--- config.mk ---
export PLATFORM = asap7
export DESIGN_NAME = uart_rx_led
export DESIGN_NICKNAME = d
export VERILOG_FILES = /design/src/rtl/uart_pkg.sv /design/src/rtl/uart_rx_core.sv /design/src/rtl/uart_rx_led.sv
export SDC_FILE = /design/constraint.sdc
export NUM_CORES = 1
export LEC_CHECK = 0
export ABC_CLOCK_PERIOD_IN_PS = 317
export BUFFER_PORTS_ARGS = -buffer_cell BUFx2_ASAP7_75t_R
export CAP_MARGIN = 10
export CORE_AREA = 1 1 8.6 12.5
export CORNER = TC
export CTS_CLUSTER_SIZE = 24
export DETAILED_ROUTE_END_ITERATION = 16
export DIE_AREA = 0 0 9.6 13.5
export PLACE_DENSITY_LB_ADDON = 0.05
export SLEW_MARGIN = 30
export SYNTH_ARGS = -nofsm -noshare
export SYNTH_HDL_FRONTEND = slang
export SYNTH_SLANG_ARGS = --single-unit
--- constraint.sdc ---
# times in ps, capacitances in fF
create_clock -name clk -period 317 [get_ports clk]
set_input_delay 31.7 -clock clk [delete_from_list [all_inputs] [get_ports clk]]
set_output_delay 31.7 -clock clk [all_outputs]
set_load 10 [all_outputs]
--- src/rtl/uart_pkg.sv ---
// Shared types and defaults for the UART receive path.
package uart_pkg;

   localparam int DEF_CLK_FREQ = 50_000_000;
   localparam int DEF_BAUD     = 9600;

   typedef enum logic [1:0] {IDLE, START, DATA, STOP} rx_state_e;

   function automatic int calc_bit_cnt(input int clk_freq, input int baud);
      return clk_freq / baud;
   endfunction

endpackage

--- src/rtl/uart_rx_core.sv ---
// 8N1 receiver: input synchronizer, frame FSM, bit timing and LSB-first shifter.
import uart_pkg::*;

module uart_rx_core #(
   parameter int CLK_FREQ = DEF_CLK_FREQ,
   parameter int BAUD     = DEF_BAUD
) (
   input  logic       clk,
   input  logic       rst_n,
   input  logic       rx_uart,
   output logic [7:0] rx_data,
   output logic       rx_valid
);

   localparam int BIT_CNT  = calc_bit_cnt(CLK_FREQ, BAUD);
   localparam int HALF_CNT = BIT_CNT / 2;
   localparam int CNT_W    = $clog2(BIT_CNT);
   localparam logic [CNT_W-1:0] BIT_LAST  = CNT_W'(BIT_CNT - 1);
   localparam logic [CNT_W-1:0] HALF_LAST = CNT_W'(HALF_CNT - 1);

   logic             r_sync1, r_sync2, r_edge;
   rx_state_e        r_state, w_next;
   logic [CNT_W-1:0] r_cnt;
   logic [2:0]       r_bit_idx;
   logic [7:0]       r_shift;
   logic             r_valid;
   logic             w_fall, w_tick;

   assign w_fall = r_edge & ~r_sync2;

   // w_tick marks the sample point of the current bit (mid-bit).
   always_comb begin
      w_next = r_state;
      w_tick = 1'b0;
      case (r_state)
         IDLE:  if (w_fall) w_next = START;
         START: begin
            w_tick = (r_cnt == HALF_LAST);
            if (w_tick) w_next = r_sync2 ? IDLE : DATA;
         end
         DATA: begin
            w_tick = (r_cnt == BIT_LAST);
            if (w_tick && r_bit_idx == 3'd7) w_next = STOP;
         end
         STOP: begin
            w_tick = (r_cnt == BIT_LAST);
            if (w_tick) w_next = IDLE;
         end
         default: w_next = IDLE;
      endcase
   end

   always_ff @(posedge clk) begin
      if (!rst_n) r_state <= IDLE;
      else        r_state <= w_next;
   end

   always_ff @(posedge clk) begin
      if (!rst_n) begin
         r_sync1   <= 1'b1;
         r_sync2   <= 1'b1;
         r_edge    <= 1'b1;
         r_cnt     <= '0;
         r_bit_idx <= '0;
         r_shift   <= '0;
         r_valid   <= 1'b0;
      end else begin
         r_sync1 <= rx_uart;
         r_sync2 <= r_sync1;
         r_edge  <= r_sync2;
         r_valid <= 1'b0;
         if (r_state == IDLE || w_tick) r_cnt <= '0;
         else                           r_cnt <= r_cnt + CNT_W'(1);
         if (r_state == IDLE) r_bit_idx <= '0;
         if (r_state == DATA && w_tick) begin
            r_shift   <= {r_sync2, r_shift[7:1]};
            r_bit_idx <= r_bit_idx + 3'd1;
         end
         // A low stop bit is a framing error: the byte is simply never flagged.
         if (r_state == STOP && w_tick) r_valid <= r_sync2;
      end
   end

   assign rx_data  = r_shift;
   assign rx_valid = r_valid;

endmodule

--- src/rtl/uart_rx_led.sv ---
// Board-level debug block: the low two bits of each good UART byte drive the LEDs.
import uart_pkg::*;

module uart_rx_led #(
   parameter int CLK_FREQ = DEF_CLK_FREQ,
   parameter int BAUD     = DEF_BAUD
) (
   input  logic       clk,
   input  logic       rst_n,
   input  logic       rx_uart,
   output logic [1:0] led
);

   logic [7:0] w_rx_data;
   logic       w_rx_valid;
   logic       w_unused_hi;

   uart_rx_core #(.CLK_FREQ(CLK_FREQ), .BAUD(BAUD)) u_core (
      .clk      (clk),
      .rst_n    (rst_n),
      .rx_uart  (rx_uart),
      .rx_data  (w_rx_data),
      .rx_valid (w_rx_valid)
   );

   assign w_unused_hi = ^w_rx_data[7:2];

   always_ff @(posedge clk) begin
      if (!rst_n)          led <= 2'b00;
      else if (w_rx_valid) led <= w_rx_data[1:0];
   end

endmodule

==> results.yml, run 1 <==
grt:
  grt_max_degree: 20
  grt_pass1_wl_um: 613
  grt.total_usage: 0.0390
  grt_pass1_vias: 1441
  overflow: 0
logic_synthesis:
  synthTopCellsByArea: "DFFHQNx1 45%, NAND2x1 8.9%, OA211x2 7.3%"
  yosysSeqAreaShare: 0.451
  yosysWarningCount: 1
  syn_area_per_cell_um2: 0.129
  syn_nets: 164
  syn_area_um2: 20.7
  synth_ff_type: "DFFHQNx1"
  synth_top_area_cell: "DFFHQNx1"
  ys_types: 23
  synth_top_cell_area_share: 0.451
  synth_seq_cells: 32
  synth_cells: 161
  async_flop_share: 0
sta:
  fin_worst_skew_ps: 3.41
  rsz0062_at_grt: "no"
  final-setup-viol-count: 0
  max-slew-margin-rel: 0.796
  setup_slack_ps: 19.9
  period_share: 0.937
  totalNegativeSetupSlack_ps: 0
  fmax_mhz: 3370
  hold_viol: 0
  period_minus_slack_ps: 297
  slew_violations: 0
  worst_pin_slew_ps: 65.4
setup_path:
  crit_type: "flop to flop"
  reg2reg_slack_ps: 20
  r2r-end: "u_core.r_cnt[7]$_SDFF_PP0_"
  critPathBufInv: 0
  crit_chain: "OR4x1 > OR4x1 > OA21x2 > OA211x2 > OA211x2"
  cp.arrival_ps: 348
  path_max_fanout: 13
  max_stage_delay_ps: 73
  reg2reg_from: "u_core.r_cnt[3]$_SDFF_PP0_"
  cp-end-kind: "flop"
  path_delay_family: "compound AO/OA/AOI/OAI gates"
  critPathSlowestCell: "DFFHQNx1"
  required_ps: 368
  worstSetupStartpointType: "flop"
  reg2regPathDepth: 5
route:
  finalWirelength_um: 371
  drt_pre_antenna_iters: 2
  detail_route.vias_per_cell: 5.23
  antenna_left: 0
  drc: 0
  wl_m4_um: 14
  wl_m2_um: 135
  wl_per_cell_um: 1.42
  vias: 1371
  routed-wl-m3_um: 211
  drtIter0Drc: 28
layout:
  nets: 180
  finalNonFillerCells: 262
  area_delta_synth_final_pct: 20.3
  fillers: 429
  antennaDiodeCount: 0
  fin_area_um2: 24.9
  regArea_um2: 9.33
  drive_above_1_share: 0.253
  multiInputGateArea_um2: 9.84
placed_design:
  finalWeightedCongestion: 0.476
  dp.cells: 253
  hpwl_um: 280
  io_buffers: 4
  dpl_worst_slack_ps: 22.0
  placed_area_um2: 23.8
power_and_ir_drop:
  p_leak_nw: 22.1
  peakVddDrop_mv: 2.12
  power_per_cell_area_nw_per_um2: 9150
worst_hold_path:
  hold_path_class: "input port to flop"
  worstHoldPathCells: 2
  whs_endpoint: "u_core.r_edge$_SDFF_PN1_"
  hold_start: "rst_n"
status:
  status: "finished, final reports clean"
run:
  drv_cap: 0
floorplan:
  start_util: 0.242
  row_count: 42
  core_um2: 85.7
  die_height_um: 13.5
  dieArea_um2: 130
  die_w_um: 9.60
  io_pins: 5
clocking:
  clkTransAtPathRegs_ps: 21
  cts.sink_count: 32
  root_buffer: "BUFx4"
  htreeDepth: 2
  clkLatencyLatePin_ps: 55
  tritoncts: "built"
  post-cts-setup-buffers: 0
  clockBufferDepth: 2
  numCtsBuffers: 5
## cells in the mapped netlist (2+ instances only)
| library cell | count |
|---|---|
| OR3x1 | 12 |
| DFFHQNx1 | 32 |
| OR5x1 | 4 |
| NAND2x1 | 21 |
| XNOR2x2 | 2 |
| OA211x2 | 13 |
| OR2x2 | 3 |
| NOR2x1 | 2 |
| OAI21x1 | 7 |
| AO21x1 | 6 |
| BUFx2 | 2 |
| OR4x1 | 7 |
| INVx1 | 27 |
| AND4x1 | 3 |
| AND2x2 | 4 |
| AND3x1 | 9 |
## cell families (layout without fill, tap and decap cells)
group	count (synthesis)	after routing	share of synthesized area
compound gates	28	28	0.151
buf+inv	31	48	0.0739
flops	32	32	0.451
simple gates	67	67	0.301
xor+xnor	3	3	0.0232
## sequential cells by signal (all words and copies together), names as in the netlist
| signal | count |
|---|---|
| u_core.r_cnt | 13 |
| u_core.r_sync2 | 1 |
| u_core.r_sync1 | 1 |
| led | 2 |
| u_core.rx_valid | 1 |
| u_core.rx_data | 8 |
| u_core.r_edge | 1 |
| u_core.r_state | 2 |
| u_core.r_bit_idx | 3 |
## how the worst max path moves through the flow
stage,slack (ps),startpoint,depth (start not counted),to
3_5_place_dp,22,u_core.r_cnt[3]$_SDFF_PP0_,5,u_core.r_cnt[11]$_SDFF_PP0_
4_1_cts,20,u_core.r_cnt[3]$_SDFF_PP0_,5,u_core.r_cnt[7]$_SDFF_PP0_
3_3_place_gp,24,u_core.r_cnt[3]$_SDFF_PP0_,5,u_core.r_cnt[11]$_SDFF_PP0_
6_report,20,u_core.r_cnt[3]$_SDFF_PP0_,5,u_core.r_cnt[7]$_SDFF_PP0_
5_1_grt,12,u_core.r_cnt[3]$_SDFF_PP0_,5,u_core.r_cnt[7]$_SDFF_PP0_
2_1_floorplan,29,u_core.r_cnt[4]$_SDFF_PP0_,6,u_core.r_bit_idx[2]$_SDFFE_PN0P_
## placed cells by master (no fill, tap or decap)
master	count
BUFx10	2
XNOR2x2	2
AO21x1	6
NOR2x1	2
AND5x1	1
OA21x2	1
AOI211x1	1
NAND2x1	21
BUFx4f	1
OR5x1	4
OAI21x1	7
OR4x1	7
BUFx3	8
DFFHQNx1	32
BUFx2	5
NAND3x1	1
INVx1	27
AND2x2	4
AND3x1	9
AND4x1	3
XOR2x2	1
OA211x2	13
OR3x1	12
OR2x2	3
BUFx4	5
## routing by layer
metal	GRT usage	up-vias	part of all wire
M7	0	-	0
M6	0	0	0
M5	0.0173	0	0.027
M4	0.0143	8	0.038
M3	0.0916	23	0.57
M2	0.0646	758	0.36
M1	-	582	-
## area by class of cell
class / instances / share of cell area
Inverter: 27 / 0.0474
Clock buffer: 8 / 0.0416
Timing Repair Buffer: 13 / 0.0427
Tap cell: 84 / 0.0984
Multi-Input combinational cell: 98 / 0.395
Sequential cell: 32 / 0.375
## per-stage QoR
step,util,hold WS [ps],power [mW]
6_report,0.290,6.90,0.228
2_1_floorplan,-,41.8,0.129
4_1_cts,0.290,5.92,0.231
5_1_grt,0.290,7.21,0.235
3_3_place_gp,0.278,46.4,0.131
3_5_place_dp,0.278,46.7,0.131
## what timing repair did
item                      in CTS  in global routing
hold buffers                   1                  0
resized for setup              0                  0
hold endpoints to repair       1                  0
## report_power, final
group          total, mW  internal [mW]  switching, mW
combinational    0.00529        0.00207        0.00321
clock              0.102         0.0605         0.0414
sequential         0.121          0.120       0.000723
total              0.228          0.182         0.0454
(Power assumes the default switching activity.)
==> run 2, diff against run 1 <==
- CAP_MARGIN: 10 -> 40
- SYNTH_HIERARCHICAL: unset -> 1
- SYNTH_MINIMUM_KEEP_SIZE: unset -> 0
==> results.yml, run 2 <==
logic_synthesis:
  syn_area_per_cell_um2: 0.130
  ys_types: 22
  synth_ff_type: "DFFHQNx1"
  synth_seq_cells: 32
  synth_top_area_cell: "DFFHQNx1"
  async_flop_share: 0
  syn_nets: 161
  synth.most_common_cell: "DFFHQNx1"
  synth_top_cell_area_share: 0.454
  syn_area_um2: 20.6
  synth_cells: 158
  synthTopCellsByCount: "32 x DFFHQNx1, 23 x NAND2x1, 22 x INVx1"
  synthTopCellsByArea: "DFFHQNx1 45%, NAND2x1 9.8%, AND3x1 5.1%"
  yosysWarningCount: 33
  yosysSeqAreaShare: 0.454
floorplan:
  dieArea_um2: 130
  io_pins: 5
  die_height_um: 13.5
  die_w_um: 9.60
  row_count: 42
  start_util: 0.240
  core_um2: 85.7
clocking:
  htreeDepth: 2
  numCtsBuffers: 5
  tritoncts: "built"
  clkTransAtPathRegs_ps: 20
  root_buffer: "BUFx4"
  cts.sink_count: 32
  post-cts-setup-buffers: 0
  clkLatencyLatePin_ps: 54
  clockBufferDepth: 2
setup_path:
  max_stage_delay_ps: 56
  r2r-end: "u_core/rx_data[0]$_SDFFE_PN0P_"
  reg2regPathDepth: 6
  cp.arrival_ps: 328
  reg2reg_slack_ps: 31
  crit_chain: "OR3x1 > OR5x1 > OR4x1 > BUFx6f > NAND2x1 > OA211x2"
  critPathSlowestCell: "OR5x1"
  crit_type: "flop to flop"
  required_ps: 359
  reg2reg_from: "u_core/r_cnt[2]$_SDFF_PP0_"
  cp-end-kind: "flop"
  path_max_fanout: 22
  worstSetupStartpointType: "flop"
route:
  detail_route.vias_per_cell: 4.91
  vias: 1238
  drtIter0Drc: 20
  finalWirelength_um: 326
  drc: 0
  wl_per_cell_um: 1.29
  routed-wl-m3_um: 172
  wl_m2_um: 128
  drt_pre_antenna_iters: 2
  wl_m4_um: 16
  antenna_left: 0
grt:
  grt_pass1_vias: 1233
  grt.total_usage: 0.0351
  grt_max_degree: 23
  overflow: 0
  grt_pass1_wl_um: 551
layout:
  drive_above_1_share: 0.280
  largest_register: "u_core/r_cnt"
  fin_area_um2: 24.0
  final_cell_mix: "32 x DFFHQNx1, 23 x NAND2x1, 22 x INVx1, 12 x AND3x1, 9 x OA211x2"
  area_delta_synth_final_pct: 16.7
  layout_commonest_cell: "DFFHQNx1"
  antennaDiodeCount: 0
  largest_reg_flops: 13
  fillers: 408
  nets: 171
worst_hold_path:
  whs_endpoint: "u_core/r_sync2$_SDFF_PN1_"
  worstHoldPathCells: 2
  hold_path_class: "input port to flop"
  hold_start: "rst_n"
sta:
  totalNegativeSetupSlack_ps: 0
  period_share: 0.903
  hold_slack_ps: 9.81
  max-slew-margin-rel: 0.790
  final-setup-viol-count: 0
  fmax_mhz: 3490
  worst_pin_slew_ps: 67.2
  fin_worst_skew_ps: 3.00
  rsz0062_at_grt: "no"
  setup_slack_ps: 30.7
  slew_violations: 0
  hold_viol: 0
  period_minus_slack_ps: 286
placed_design:
  hpwl_um: 242
  dpl_worst_slack_ps: 26.6
  io_buffers: 4
  placed_area_um2: 23.2
  finalWeightedCongestion: 0.480
power_and_ir_drop:
  p_leak_nw: 21.0
  total_power_mw: 0.205
  peakVddDrop_mv: 2.06
  power_per_cell_area_nw_per_um2: 8540
run:
  drv_cap: 0
status:
  status: "finished, final reports clean"
==> run 2: worst max path at each step <==
stage                                          start                             end  slack, ps  cells past startpoint
after global routing      u_core/r_cnt[2]$_SDFF_PP0_     u_core/r_cnt[10]$_SDFF_PP0_         22                      6
after global placement    u_core/r_cnt[2]$_SDFF_PP0_     u_core/r_cnt[10]$_SDFF_PP0_         28                      6
after floorplan           u_core/r_cnt[0]$_SDFF_PP0_  u_core/rx_data[1]$_SDFFE_PN0P_         18                      6
after CTS                 u_core/r_cnt[2]$_SDFF_PP0_     u_core/r_cnt[10]$_SDFF_PP0_         29                      6
after detailed placement  u_core/r_cnt[2]$_SDFF_PP0_     u_core/r_cnt[10]$_SDFF_PP0_         27                      6
final                     u_core/r_cnt[2]$_SDFF_PP0_  u_core/rx_data[0]$_SDFFE_PN0P_         31                      6
==> run 2: per-layer routing <==
layer / track usage / up-vias / part of all wire
M4: 0.0143 / 7 / 0.049
M2: 0.0667 / 652 / 0.39
M7: 0 / - / 0
M5: 0.0140 / 0 / 0.025
M6: 0 / 0 / 0
M3: 0.0753 / 34 / 0.53
M1: - / 545 / -
==> run 2: repair_timing <==
| action | in CTS | in global routing |
|---|---|---|
| hold buffers | 1 | 0 |
| hold endpoints to repair | 1 | 0 |
| gates resized for setup | 0 | 0 |
==> run 2: kinds of logic after synthesis <==
| group | count (synthesis) | share of synthesized area |
|---|---|---|
| compound gates | 21 | 0.120 |
| xor+xnor | 4 | 0.0312 |
| buf+inv | 28 | 0.0723 |
| flops | 32 | 0.454 |
| simple gates | 73 | 0.323 |
==> run 2: final cells by class <==
class | instances | area (um2) | share of cell area
multi-input combinational | 98 | 9.75 | 0.406
clock buffer | 7 | 0.744 | 0.0310
tap | 84 | 2.45 | 0.102
inverter | 22 | 0.962 | 0.0401
timing repair buffer | 9 | 0.773 | 0.0322
sequential | 32 | 9.33 | 0.389
==> run 2: critical path: cells and delay by family, from the launching register on <==
family	cells	cell delay (ps)
AO/OA/AOI/OAI	1	28
buffers and inverters	1	29
flip-flops	1	55
AND/OR/NAND/NOR	4	157
==> run 2: per-stage QoR <==
step / instances / utilization
CTS: 252 / 0.280
global placement: 244 / 0.271
detailed placement: 244 / 0.271
floorplan: 158 / -
finish: 252 / 0.280
global route: 252 / 0.280
==> run 2: where the power goes <==
part	total, mW	leakage, nW	internal [mW]	switching (mW)
sequential	0.121	7.00	0.120	0.000880
combinational	0.00479	13.1	0.00184	0.00294
clock	0.0795	0.870	0.0400	0.0395
==> run 3, diff against run 2 <==
- CORE_AREA: 1 1 8.6 12.5 -> 1 1 5.9 8.5
- DIE_AREA: 0 0 9.6 13.5 -> 0 0 6.9 9.5
- GPL_TIMING_DRIVEN: unset -> 1
==> results.yml, run 3 (synthesis results as in run 2) <==
sta:
  fin_worst_skew_ps: 4.95
  rsz0062_at_grt: "no"
  max-slew-margin-rel: 0.790
  setup_slack_ps: 19.7
  period_minus_slack_ps: 297
  slew_violations: 0
  worst_pin_slew_ps: 67.2
  final-setup-viol-count: 0
  hold_viol: 0
  fmax_mhz: 3360
  hold_slack_ps: 13.7
  period_share: 0.938
  totalNegativeSetupSlack_ps: 0
setup_path:
  required_ps: 355
  cp.arrival_ps: 335
  crit_chain: "OR3x1 > OR5x1 > OR4x1 > BUFx3 > NAND2x1 > OA211x2"
  worstSetupStartpointType: "flop"
  cp-end-kind: "flop"
  critPathSlowestCell: "DFFHQNx1"
  crit_start: "u_core/r_cnt[1]$_SDFF_PP0_"
  reg2reg_from: "u_core/r_cnt[1]$_SDFF_PP0_"
  crit_type: "flop to flop"
  path_max_fanout: 22
  max_stage_delay_ps: 58
route:
  drtIter0Drc: 40
  drc: 0
  drt_pre_antenna_iters: 3
  wl_per_cell_um: 1.31
  detail_route.vias_per_cell: 5.63
  routed-wl-m3_um: 174
  wl_m2_um: 99
  antenna_left: 0
  wl_m4_um: 11
  vias: 1255
  finalWirelength_um: 293
layout:
  final_cell_mix: "32 x DFFHQNx1, 23 x NAND2x1, 22 x INVx1, 12 x AND3x1, 10 x BUFx2"
  layout_commonest_cell: "DFFHQNx1"
  antennaDiodeCount: 0
  fin_util: 0.650
  drive_above_1_share: 0.284
  area_delta_synth_final_pct: 11.9
  nets: 172
  largest_reg_flops: 13
  largest_register: "u_core/r_cnt"
  finalNonFillerCells: 223
floorplan:
  dieArea_um2: 65.6
  start_util: 0.581
  die_height_um: 9.50
  row_count: 27
  io_pins: 5
  core_um2: 35.4
  die_w_um: 6.90
grt:
  grt_pass1_wl_um: 520
  overflow: 0
  grt_pass1_vias: 1275
  grt.total_usage: 0.0618
  grt_max_degree: 23
power_and_ir_drop:
  power_per_cell_area_nw_per_um2: 8240
  p_leak_nw: 20.7
  peakVddDrop_mv: 3.10
clocking:
  clkTransAtPathRegs_ps: 27
  clkLatencyLatePin_ps: 50
  post-cts-setup-buffers: 0
  numCtsBuffers: 5
  clockBufferDepth: 2
  root_buffer: "BUFx2"
  tritoncts: "built"
  htreeDepth: 2
  cts.sink_count: 32
  cts_resized: 0
worst_hold_path:
  hold_start: "rst_n"
  hold_path_class: "input port to flop"
run:
  drv_cap: 0
placed_design:
  finalWeightedCongestion: 0.498
  hpwl_um: 225
  dpl_worst_slack_ps: 21.2
  dp.cells: 215
  io_buffers: 4
status:
  status: "finished, final reports clean"
## run 3: changes by cell type in the layout (fill, tap and decap cells not counted)
| cell | previous run | this run |
|---|---|---|
| BUFx2 | 5 | 10 |
| BUFx4 | 5 | 0 |
| BUFx3 | 3 | 5 |
| BUFx6f | 1 | 0 |
## run 3: critical path, delay by kind of cell (launching register included)
family / cells / cell delay [ps]
AO/OA/AOI/OAI: 1 / 28
buffers and inverters: 1 / 38
flip-flops: 1 / 58
AND/OR/NAND/NOR: 4 / 157
## run 3: layer usage
layer,part of all wire,global-route usage,vias to the layer above
M3,0.59,0.146,30
M2,0.34,0.105,671
M4,0.038,0.0223,7
M6,0,0,0
M7,0,0,-
M1,-,-,547
M5,0.024,0.0232,0
## run 3: where the power goes
group / switching [mW] / internal [mW]
clock network: 0.0372 / 0.0275
logic: 0.00286 / 0.00184
registers: 0.000916 / 0.119
total: 0.0410 / 0.149
## run 3: worst paths after layout
check,cells past startpoint,slack [ps],endpoint
max,6,20,u_core/rx_data[3]$_SDFFE_PN0P_
max reg2reg,6,20,u_core/rx_data[3]$_SDFFE_PN0P_
min,2,14,u_core/r_edge$_SDFF_PN1_
min reg2reg,1,45,u_core/r_sync2$_SDFF_PN1_
## run 3: final cells by class
type                    instances  area, um2
fillers                       182       12.4
multi-input cells              98       9.75
flip-flops and latches         32       9.33
well taps                      54       1.57
inverters                      22      0.962
repair buffers                 10      0.802
clock buffers                   7      0.598
## run 3: per-stage QoR
stage | instance area (um2) | total power, mW
6_report | 23.0 | 0.190
5_1_grt | 23.0 | 0.194
4_1_cts | 22.9 | 0.191
3_5_place_dp | 22.4 | 0.130
3_3_place_gp | 22.4 | 0.130
2_1_floorplan | 20.6 | 0.129
## run 3: what timing repair did
action | 4_1_cts | 5_1_grt
endpoints found under the hold margin | 0 | 1
setup endpoints to repair | 0 | 0
hold buffers | 0 | 1
